--- config.mk ---
export PLATFORM = ihp-sg13g2
export DESIGN_NAME = vga_fb_mem_arbiter_flat
export DESIGN_NICKNAME = d
export VERILOG_FILES = /design/src/rtl/vga_fb_mem_arbiter_if.sv /design/src/rtl/vga_fb_mem_arbiter.sv /design/src/flat_wrapper.sv
export SDC_FILE = /design/constraint.sdc
export NUM_CORES = 1
export LEC_CHECK = 0
export BUFFER_PORTS_ARGS = -buffer_cell sg13g2_buf_4
export CAP_MARGIN = 20
export CORE_UTILIZATION = 35
export CTS_CLUSTER_DIAMETER = 150
export DETAILED_ROUTE_END_ITERATION = 10
export PLACE_DENSITY = 0.64
export SLEW_MARGIN = 10
export SYNTH_ARGS = -nofsm -noshare
export SYNTH_HDL_FRONTEND = slang
export SYNTH_SLANG_ARGS = --single-unit
--- constraint.sdc ---
create_clock -name clk -period 1.14 [get_ports clk]
set_clock_uncertainty 0.1 [all_clocks]
set_input_delay 0.057 -clock clk [delete_from_list [all_inputs] [get_ports clk]]
set_output_delay 0.057 -clock clk [all_outputs]
set_load 0.05 [all_outputs]
--- src/rtl/vga_fb_mem_arbiter_if.sv ---
// vga_fb_mem_arbiter_if: requester handshakes (display read, draw write) plus PSRAM pin bundle; slave = arbiter side, master = requesters/RAM side
interface vga_fb_mem_arbiter_if #(
  parameter int ADDR_W = 23,
  parameter int DATA_W = 16
);
  logic              disp_req;
  logic [ADDR_W-1:0] disp_addr;
  logic              disp_ack;
  logic [DATA_W-1:0] disp_rdata;
  logic              disp_rvalid;
  logic              wr_req;
  logic [ADDR_W-1:0] wr_addr;
  logic [DATA_W-1:0] wr_data;
  logic [1:0]        wr_be;
  logic              wr_ack;
  logic              busy;
  logic [ADDR_W-1:0] mem_adr;
  logic [DATA_W-1:0] mem_dq_o;
  logic [DATA_W-1:0] mem_dq_i;
  logic              mem_dq_oe;
  logic              mem_oe_n;
  logic              mem_we_n;
  logic              ram_cs_n;
  logic              ram_lb_n;
  logic              ram_ub_n;
  logic              ram_adv_n;
  logic              ram_cre;
  logic              ram_clk;
  modport slave (
    input  disp_req, disp_addr, wr_req, wr_addr, wr_data, wr_be, mem_dq_i,
    output disp_ack, disp_rdata, disp_rvalid, wr_ack, busy, mem_adr, mem_dq_o, mem_dq_oe,
           mem_oe_n, mem_we_n, ram_cs_n, ram_lb_n, ram_ub_n, ram_adv_n, ram_cre, ram_clk
  );
  modport master (
    output disp_req, disp_addr, wr_req, wr_addr, wr_data, wr_be, mem_dq_i,
    input  disp_ack, disp_rdata, disp_rvalid, wr_ack, busy, mem_adr, mem_dq_o, mem_dq_oe,
           mem_oe_n, mem_we_n, ram_cs_n, ram_lb_n, ram_ub_n, ram_adv_n, ram_cre, ram_clk
  );
endinterface

--- src/rtl/vga_fb_mem_arbiter.sv ---
// vga_fb_mem_arbiter: shares async PSRAM between display line-fetch (priority, bounded run) and draw writes; ports: clk, rst, bus (slave)
module vga_fb_mem_arbiter #(
  parameter int ADDR_W        = 23,
  parameter int DATA_W        = 16,
  parameter int ACCESS_CYCLES = 4,
  parameter int TURN_CYCLES   = 1,
  parameter int DISP_MAX_RUN  = 8
) (
  input logic                 clk,
  input logic                 rst,
  vga_fb_mem_arbiter_if.slave bus
);
  localparam int CW = $clog2(ACCESS_CYCLES + TURN_CYCLES + 1);
  localparam int RW = $clog2(DISP_MAX_RUN + 1);
  typedef enum logic [1:0] {IDLE, RD, WR, TURN} state_t;
  state_t        state, state_n;
  logic [CW-1:0] cnt, cnt_n;
  logic [RW-1:0] run;
  logic          grant_rd, grant_wr, done;
  assign bus.ram_adv_n = 1'b0;
  assign bus.ram_cre   = 1'b0;
  assign bus.ram_clk   = 1'b0;
  always_comb begin
    grant_wr = state == IDLE && bus.wr_req && (!bus.disp_req || run == RW'(DISP_MAX_RUN));
    grant_rd = state == IDLE && bus.disp_req && !grant_wr;
    done     = (state == RD || state == WR) && cnt == CW'(ACCESS_CYCLES - 1);
    state_n  = grant_rd ? RD :
               grant_wr ? WR :
               done ? (TURN_CYCLES > 0 ? TURN : IDLE) :
               (state == TURN && cnt == CW'(TURN_CYCLES - 1)) ? IDLE : state;
    cnt_n    = (state_n != state || state == IDLE) ? '0 : cnt + 1'b1;
  end
  always_ff @(posedge clk) begin
    if (rst) begin
      state           <= IDLE;
      cnt             <= '0;
      run             <= '0;
      bus.disp_ack    <= 1'b0;
      bus.disp_rvalid <= 1'b0;
      bus.disp_rdata  <= '0;
      bus.wr_ack      <= 1'b0;
      bus.busy        <= 1'b0;
      bus.mem_adr     <= '0;
      bus.mem_dq_o    <= '0;
      bus.mem_dq_oe   <= 1'b0;
      bus.mem_oe_n    <= 1'b1;
      bus.mem_we_n    <= 1'b1;
      bus.ram_cs_n    <= 1'b1;
      bus.ram_lb_n    <= 1'b1;
      bus.ram_ub_n    <= 1'b1;
    end else begin
      state           <= state_n;
      cnt             <= cnt_n;
      run             <= (!bus.wr_req || grant_wr) ? '0 : grant_rd ? run + 1'b1 : run;
      bus.busy        <= state_n != IDLE;
      bus.disp_ack    <= grant_rd;
      bus.wr_ack      <= done && state == WR;
      bus.disp_rvalid <= done && state == RD;
      if (done && state == RD) bus.disp_rdata <= bus.mem_dq_i;
      if (grant_rd || grant_wr) begin
        bus.mem_adr   <= grant_wr ? bus.wr_addr : bus.disp_addr;
        bus.ram_cs_n  <= 1'b0;
        bus.mem_oe_n  <= !grant_rd;
        bus.mem_we_n  <= !grant_wr;
        bus.mem_dq_oe <= grant_wr;
        bus.ram_lb_n  <= grant_wr && !bus.wr_be[0];
        bus.ram_ub_n  <= grant_wr && !bus.wr_be[1];
        if (grant_wr) bus.mem_dq_o <= bus.wr_data;
      end else if (done) begin
        bus.ram_cs_n  <= 1'b1;
        bus.mem_oe_n  <= 1'b1;
        bus.mem_we_n  <= 1'b1;
        bus.mem_dq_oe <= 1'b0;
        bus.ram_lb_n  <= 1'b1;
        bus.ram_ub_n  <= 1'b1;
      end
    end
  end
endmodule

--- src/flat_wrapper.sv ---
// flat-port wrapper written by rule: the top's interface ports become plain ports
module vga_fb_mem_arbiter_flat 
#(
  parameter int ADDR_W        = 23,
  parameter int DATA_W        = 16,
  parameter int ACCESS_CYCLES = 4,
  parameter int TURN_CYCLES   = 1,
  parameter int DISP_MAX_RUN  = 8
)
  (clk, rst, bus_disp_req, bus_disp_addr, bus_wr_req, bus_wr_addr, bus_wr_data, bus_wr_be, bus_mem_dq_i, bus_disp_ack, bus_disp_rdata, bus_disp_rvalid, bus_wr_ack, bus_busy, bus_mem_adr, bus_mem_dq_o, bus_mem_dq_oe, bus_mem_oe_n, bus_mem_we_n, bus_ram_cs_n, bus_ram_lb_n, bus_ram_ub_n, bus_ram_adv_n, bus_ram_cre, bus_ram_clk);
  vga_fb_mem_arbiter_if #(.ADDR_W(ADDR_W), .DATA_W(DATA_W)) bus_i ();
  input logic clk;
  input logic rst;
  input wire logic [$bits(bus_i.disp_req)-1:0] bus_disp_req;
  input wire logic [$bits(bus_i.disp_addr)-1:0] bus_disp_addr;
  input wire logic [$bits(bus_i.wr_req)-1:0] bus_wr_req;
  input wire logic [$bits(bus_i.wr_addr)-1:0] bus_wr_addr;
  input wire logic [$bits(bus_i.wr_data)-1:0] bus_wr_data;
  input wire logic [$bits(bus_i.wr_be)-1:0] bus_wr_be;
  input wire logic [$bits(bus_i.mem_dq_i)-1:0] bus_mem_dq_i;
  output wire logic [$bits(bus_i.disp_ack)-1:0] bus_disp_ack;
  output wire logic [$bits(bus_i.disp_rdata)-1:0] bus_disp_rdata;
  output wire logic [$bits(bus_i.disp_rvalid)-1:0] bus_disp_rvalid;
  output wire logic [$bits(bus_i.wr_ack)-1:0] bus_wr_ack;
  output wire logic [$bits(bus_i.busy)-1:0] bus_busy;
  output wire logic [$bits(bus_i.mem_adr)-1:0] bus_mem_adr;
  output wire logic [$bits(bus_i.mem_dq_o)-1:0] bus_mem_dq_o;
  output wire logic [$bits(bus_i.mem_dq_oe)-1:0] bus_mem_dq_oe;
  output wire logic [$bits(bus_i.mem_oe_n)-1:0] bus_mem_oe_n;
  output wire logic [$bits(bus_i.mem_we_n)-1:0] bus_mem_we_n;
  output wire logic [$bits(bus_i.ram_cs_n)-1:0] bus_ram_cs_n;
  output wire logic [$bits(bus_i.ram_lb_n)-1:0] bus_ram_lb_n;
  output wire logic [$bits(bus_i.ram_ub_n)-1:0] bus_ram_ub_n;
  output wire logic [$bits(bus_i.ram_adv_n)-1:0] bus_ram_adv_n;
  output wire logic [$bits(bus_i.ram_cre)-1:0] bus_ram_cre;
  output wire logic [$bits(bus_i.ram_clk)-1:0] bus_ram_clk;
  assign bus_i.disp_req = bus_disp_req;
  assign bus_i.disp_addr = bus_disp_addr;
  assign bus_i.wr_req = bus_wr_req;
  assign bus_i.wr_addr = bus_wr_addr;
  assign bus_i.wr_data = bus_wr_data;
  assign bus_i.wr_be = bus_wr_be;
  assign bus_i.mem_dq_i = bus_mem_dq_i;
  assign bus_disp_ack = bus_i.disp_ack;
  assign bus_disp_rdata = bus_i.disp_rdata;
  assign bus_disp_rvalid = bus_i.disp_rvalid;
  assign bus_wr_ack = bus_i.wr_ack;
  assign bus_busy = bus_i.busy;
  assign bus_mem_adr = bus_i.mem_adr;
  assign bus_mem_dq_o = bus_i.mem_dq_o;
  assign bus_mem_dq_oe = bus_i.mem_dq_oe;
  assign bus_mem_oe_n = bus_i.mem_oe_n;
  assign bus_mem_we_n = bus_i.mem_we_n;
  assign bus_ram_cs_n = bus_i.ram_cs_n;
  assign bus_ram_lb_n = bus_i.ram_lb_n;
  assign bus_ram_ub_n = bus_i.ram_ub_n;
  assign bus_ram_adv_n = bus_i.ram_adv_n;
  assign bus_ram_cre = bus_i.ram_cre;
  assign bus_ram_clk = bus_i.ram_clk;
  vga_fb_mem_arbiter #(.ADDR_W(ADDR_W), .DATA_W(DATA_W), .ACCESS_CYCLES(ACCESS_CYCLES), .TURN_CYCLES(TURN_CYCLES), .DISP_MAX_RUN(DISP_MAX_RUN)) u_core (.clk(clk), .rst(rst), .bus(bus_i));
endmodule
# Word level (Yosys, flattened, before mapping)
# Index checks and enable logic that the tools add are counted.
# op_classes
add_sub_neg,2
eq_ne,6
mux,13
reduce_logical,28
# ops
cell,n
$mux W23,1
$logic_and A1 B1 Y1,10
$mux W1,8
$mux W2,4
$logic_not A1 Y1,6
$logic_or A1 B1 Y1,5
$add A4 B1 Y4 const B,1
$eq A2 B2 Y1 const B,2
$eq A4 B4 Y1 const B,1
$reduce_bool A2 Y1,2
$reduce_or A2 Y1,2
$add A3 B1 Y3 const B,1
$eq A3 B2 Y1 const B,1
$logic_not A3 Y1,1
$eq A2 B1 Y1 const B,1
$logic_not A2 Y1,1
$ne A2 B2 Y1,1
$reduce_and A2 Y1,1
# totals
reg_bits,74
input_bits,84
output_inout_bits,68
word_cells,65

# Logic depth before layout (Yosys ltp)
# depth
word_depth,9
depth_mapped,7
ltp_nobuf,4

# Worst setup path after synthesis
# No wires, ideal clock.
# synth_timing
path_kind,register to register
startpoint,register u_core.run[0]
endpoint,"register, netlist name u_core.bus.mem_dq_o[0]"
setup_ns,0.122
arrival_ns,1.009
t_required_ns,0.918
setup_slack_ns,-0.091
path_stages_with_launch,7
n_path_buf,2
period_less_slack_ns,1.231
cell_sequence,dfrbpq_1 > or2_1 > o21ai_1 > and3_1 > buf_8 > buf_16 > mux2_1
# synth_between
elab_chain_cells,7
# synth_lines
element,line,rtl
from (decl),vga_fb_mem_arbiter.sv:18,logic [RW-1:0] run;
from (signal assigned),vga_fb_mem_arbiter.sv:54,run <= (!bus.wr_req || grant_wr) ? '0 : grant_rd ? run + 1'b1 : run;
$eq A4 B4 Y1 (*),vga_fb_mem_arbiter.sv:24,grant_wr = state == IDLE && bus.wr_req && (!bus.disp_req || run == RW'(DISP_MAX_RUN));
$logic_or A1 B1 Y1 (*),vga_fb_mem_arbiter.sv:24,
$logic_and A1 B1 Y1 (*),vga_fb_mem_arbiter.sv:24,
$logic_not A1 Y1,vga_fb_mem_arbiter.sv:25,grant_rd = state == IDLE && bus.disp_req && !grant_wr;
$logic_and A1 B1 Y1,vga_fb_mem_arbiter.sv:25,
$logic_or A1 B1 Y1,vga_fb_mem_arbiter.sv:60,if (grant_rd || grant_wr) begin
$reduce_and A2 Y1 (no source line) (*),-,
# Every way passes the cells marked *; elsewhere a longest branch is shown, timed or not.
# A chain may end at the register's enable or synchronous reset.

# Worst setup path after layout
# layout_timing
startpoint,register u_core.run[1]
endpoint,"register, netlist name u_core.bus.mem_dq_o[15]"
# layout_between
elab_chain_cells,7
# layout_lines
element,line
$eq A4 B4 Y1 (*),vga_fb_mem_arbiter.sv:24
$logic_or A1 B1 Y1 (*),vga_fb_mem_arbiter.sv:24
$logic_and A1 B1 Y1 (*),vga_fb_mem_arbiter.sv:24
$logic_not A1 Y1,vga_fb_mem_arbiter.sv:25
$logic_and A1 B1 Y1,vga_fb_mem_arbiter.sv:25
$logic_or A1 B1 Y1,vga_fb_mem_arbiter.sv:60
$reduce_and A2 Y1 (no source line) (*),-
# Marked as above.

==> results.json <==
{
  "finalWorstPathRequiredPeriod_ns": 1.16,
  "avgRoutedWirePerCell_um": 23.7,
  "worst-path-max-fanout": 8,
  "metal3WireLength_um": 7350,
  "gp_congestion": 0.556,
  "failing_checks": "max-fanout violations, negative setup slack",
  "cp_capture_type": "flip-flop",
  "fanout_violations": 1,
  "ant_nets": 0,
  "synth_ff_type": "sg13g2_dfrbpq_1",
  "syn2layout_area_growth_pct": 73.8,
  "grt_pass1_wl_um": 26700,
  "floorplan.initialDensity": 0.362,
  "power_per_cell_area_mw_per_mm2": 598,
  "critPathArrivalTime_ns": 1.27,
  "slew_margin_rel": 0.925,
  "clkSlewWorstSetupHoldPaths_ns": 0.03,
  "setup-violations-final": 12,
  "ff2ff_setup_slack_ns": -0.02,
  "worst_pin_slew_ns": 0.187,
  "detail_route.first_pass.iterations": 4,
  "vias_per_cell": 4.92,
  "rsz0062_at_grt": "true",
  "report.final.hold_viol_count": 0,
  "wirelength_um": 17400,
  "first_global_vias": 3920,
  "placement_setup_slack_ns": -0.0579,
  "irDropWorstVdd_mv": 5.01,
  "critPathKind": "reg2reg",
  "chipHeight_um": 171,
  "maxCapViolations": 0,
  "well_tap_count": 0,
  "clkSinkCount": 74,
  "result_of_the_run": "complete, but fails checks",
  "syn-cell-area_mm2": 0.00651,
  "cts.root.buffer_cell": "sg13g2_buf_4",
  "route.layer.metal2.wl_um": 9770,
  "num_io_pins": 152,
  "route.vias.total": 3611,
  "clk-insertion-delay-late_ns": 0.33,
  "final.fill_count": 877,
  "htree_levels": 4,
  "diodes": 0,
  "leakage_nw": 525,
  "globalRouteOverflowTotal": 0,
  "post-route-worst-setup-slack_ns": -0.0188,
  "number_of_buffers_created_by_cts": 17,
  "syn_area_per_cell_um2": 17.6,
  "part_of_the_yosys_area_used_for_sequential_elements": 0.557,
  "clock.fmax_mhz": 863,
  "final_layout_size_suffix_gt1_frac": 0.275,
  "die_x_um": 171,
  "hp-class": "in2reg",
  "fp.coreArea_mm2": 0.0180,
  "setup_total_negative_slack_ns": -0.0660,
  "syn_inst": 371,
  "port-buffer-count": 148,
  "wl_metal4_um": 310,
  "ys_types": 33,
  "grtUsageTotal": 0.0820,
  "grt_antenna_before_repair": 0,
  "final_min_period_over_clock_period": 1.02,
  "final-max-slew-violation-count": 0,
  "top_signal_layer_used": "Metal4",
  "yosysWarningCount": 1,
  "num-nets-final": 814,
  "cts_max_path_buffers": 2,
  "cts_tree": "built",
  "finish.utilization": 0.630,
  "critPathRequiredTime_ns": 1.25,
  "ys_ff_latch": 74,
  "total_number_of_placement_rows": 35,
  "total_half_perimeter_wirelength_after_legalization_and_detailed_placement_um": 12200,
  "report.power.total_mw": 6.77,
  "remaining_drc_errors": 0,
  "cp-start-kind": "flip-flop",
  "grt_start_max_net_pins": 17,
  "die_area_mm2": 0.0294,
  "dr.first_iter.drc_count": 136
}
## final cells by class
cell class | count | area (um2) | area share
sequential | 74 | 3630 | 0.321
clock inverter | 6 | 32.7 | 0.00289
clock buffer | 17 | 392 | 0.0346
tie | 77 | 559 | 0.0494
inverter | 48 | 263 | 0.0232
multi-input combinational | 218 | 2270 | 0.200
timing repair buffer | 294 | 4170 | 0.369
## state kept, by name (all words and copies together) (netlist names)
name                    count
u_core.bus.busy             1
u_core.bus.mem_dq_oe        1
u_core.bus.mem_we_n         1
u_core.bus.disp_rvalid      1
u_core.cnt                  3
u_core.bus.ram_lb_n         1
u_core.bus.wr_ack           1
u_core.run                  4
u_core.bus.mem_adr         23
u_core.bus.mem_dq_o        16
u_core.bus.disp_ack         1
u_core.bus.disp_rdata      16
u_core.bus.mem_oe_n         1
u_core.bus.ram_ub_n         1
u_core.state                2
u_core.bus.ram_cs_n         1
## critical path, cell delays in order, from the launching register on
cell and delay (ns):
sg13g2_dfrbpq_2 0.18, sg13g2_or2_1 0.12, sg13g2_o21ai_1 0.12, sg13g2_and3_1 0.16
sg13g2_buf_8 0.10, sg13g2_buf_8 0.09, sg13g2_mux2_1 0.16
## Yosys cell counts, types with 4 or more instances
cell,count,share of area
sg13g2_a21oi_1,28,0.039
sg13g2_a221oi_1,21,0.047
sg13g2_and3_1,6,0.012
sg13g2_buf_1,15,0.017
sg13g2_buf_2,8,0.011
sg13g2_dfrbpq_1,74,0.56
sg13g2_inv_1,48,0.040
sg13g2_mux2_1,16,0.045
sg13g2_nand2_1,38,0.042
sg13g2_nand2b_1,4,0.0056
sg13g2_nand3_1,5,0.0070
sg13g2_nor2_1,6,0.0067
sg13g2_nor2b_1,33,0.046
sg13g2_nor3_1,7,0.0098
sg13g2_o21ai_1,29,0.040
## cells by family after synthesis
logic type / synth area share
AO/OA/AOI/OAI: 0.135
XOR/XNOR: 0.00892
buffers and inverters: 0.0950
flip-flops: 0.557
multiplexers: 0.0446
other: 0.00223
AND/OR/NAND/NOR: 0.157
## layout by cell type (no fill, tap or decap), drive strengths merged, types with 4 or more instances in the layout
cell type and count:
a21oi 28, a221oi 21, and3 6, buf 228
dfrbpq 74, dlygate4sd3 83, inv 54, mux2 16
nand2 38, nand2b 4, nand3 5, nor2 7
nor2b 33, nor3 8, o21ai 29, tiehi 74
## metrics by stage
step / hold WS (ns) / instance area, um2 / cells
floorplan: 0.0388 / 7060 / 446
global placement: 0.114 / 9350 / 616
detailed placement: 0.117 / 9350 / 616
CTS: 0.146 / 11200 / 725
global route: 0.136 / 11300 / 734
finish: 0.154 / 11300 / 734
## repair_timing
action                     4_1_cts  5_1_grt
hold endpoints to repair        70        0
setup buffers                    3        9
hold buffers                    83        0
pin swaps                        3       10
gates resized for setup          8       13
setup endpoints to repair       42       54
## path summary, 6_finish.rpt
check / startpoint / depth (start not counted) / endpoint
hold / removal: bus_wr_be[0] / 3 / u_core.bus.ram_lb_n
hold reg to reg: u_core.bus.disp_rdata[15] / 2 / u_core.bus.disp_rdata[15]
setup / recovery: u_core.run[1] / 6 / u_core.bus.mem_dq_o[15]
setup reg to reg: u_core.run[1] / 6 / u_core.bus.mem_dq_o[15]
## power breakdown
group	total [mW]	switching [mW]	internal, mW
clock	1.80	0.726	1.07
combinational	1.22	0.592	0.629
sequential	3.75	0.0600	3.69
## routing by layer
layer,vias up,GRT usage
Metal2,1617,0.209
Metal1,1937,-
Metal4,0,0.00155
Metal5,-,0
Metal3,57,0.126
Note: power is estimated with default switching activity, not from simulation.
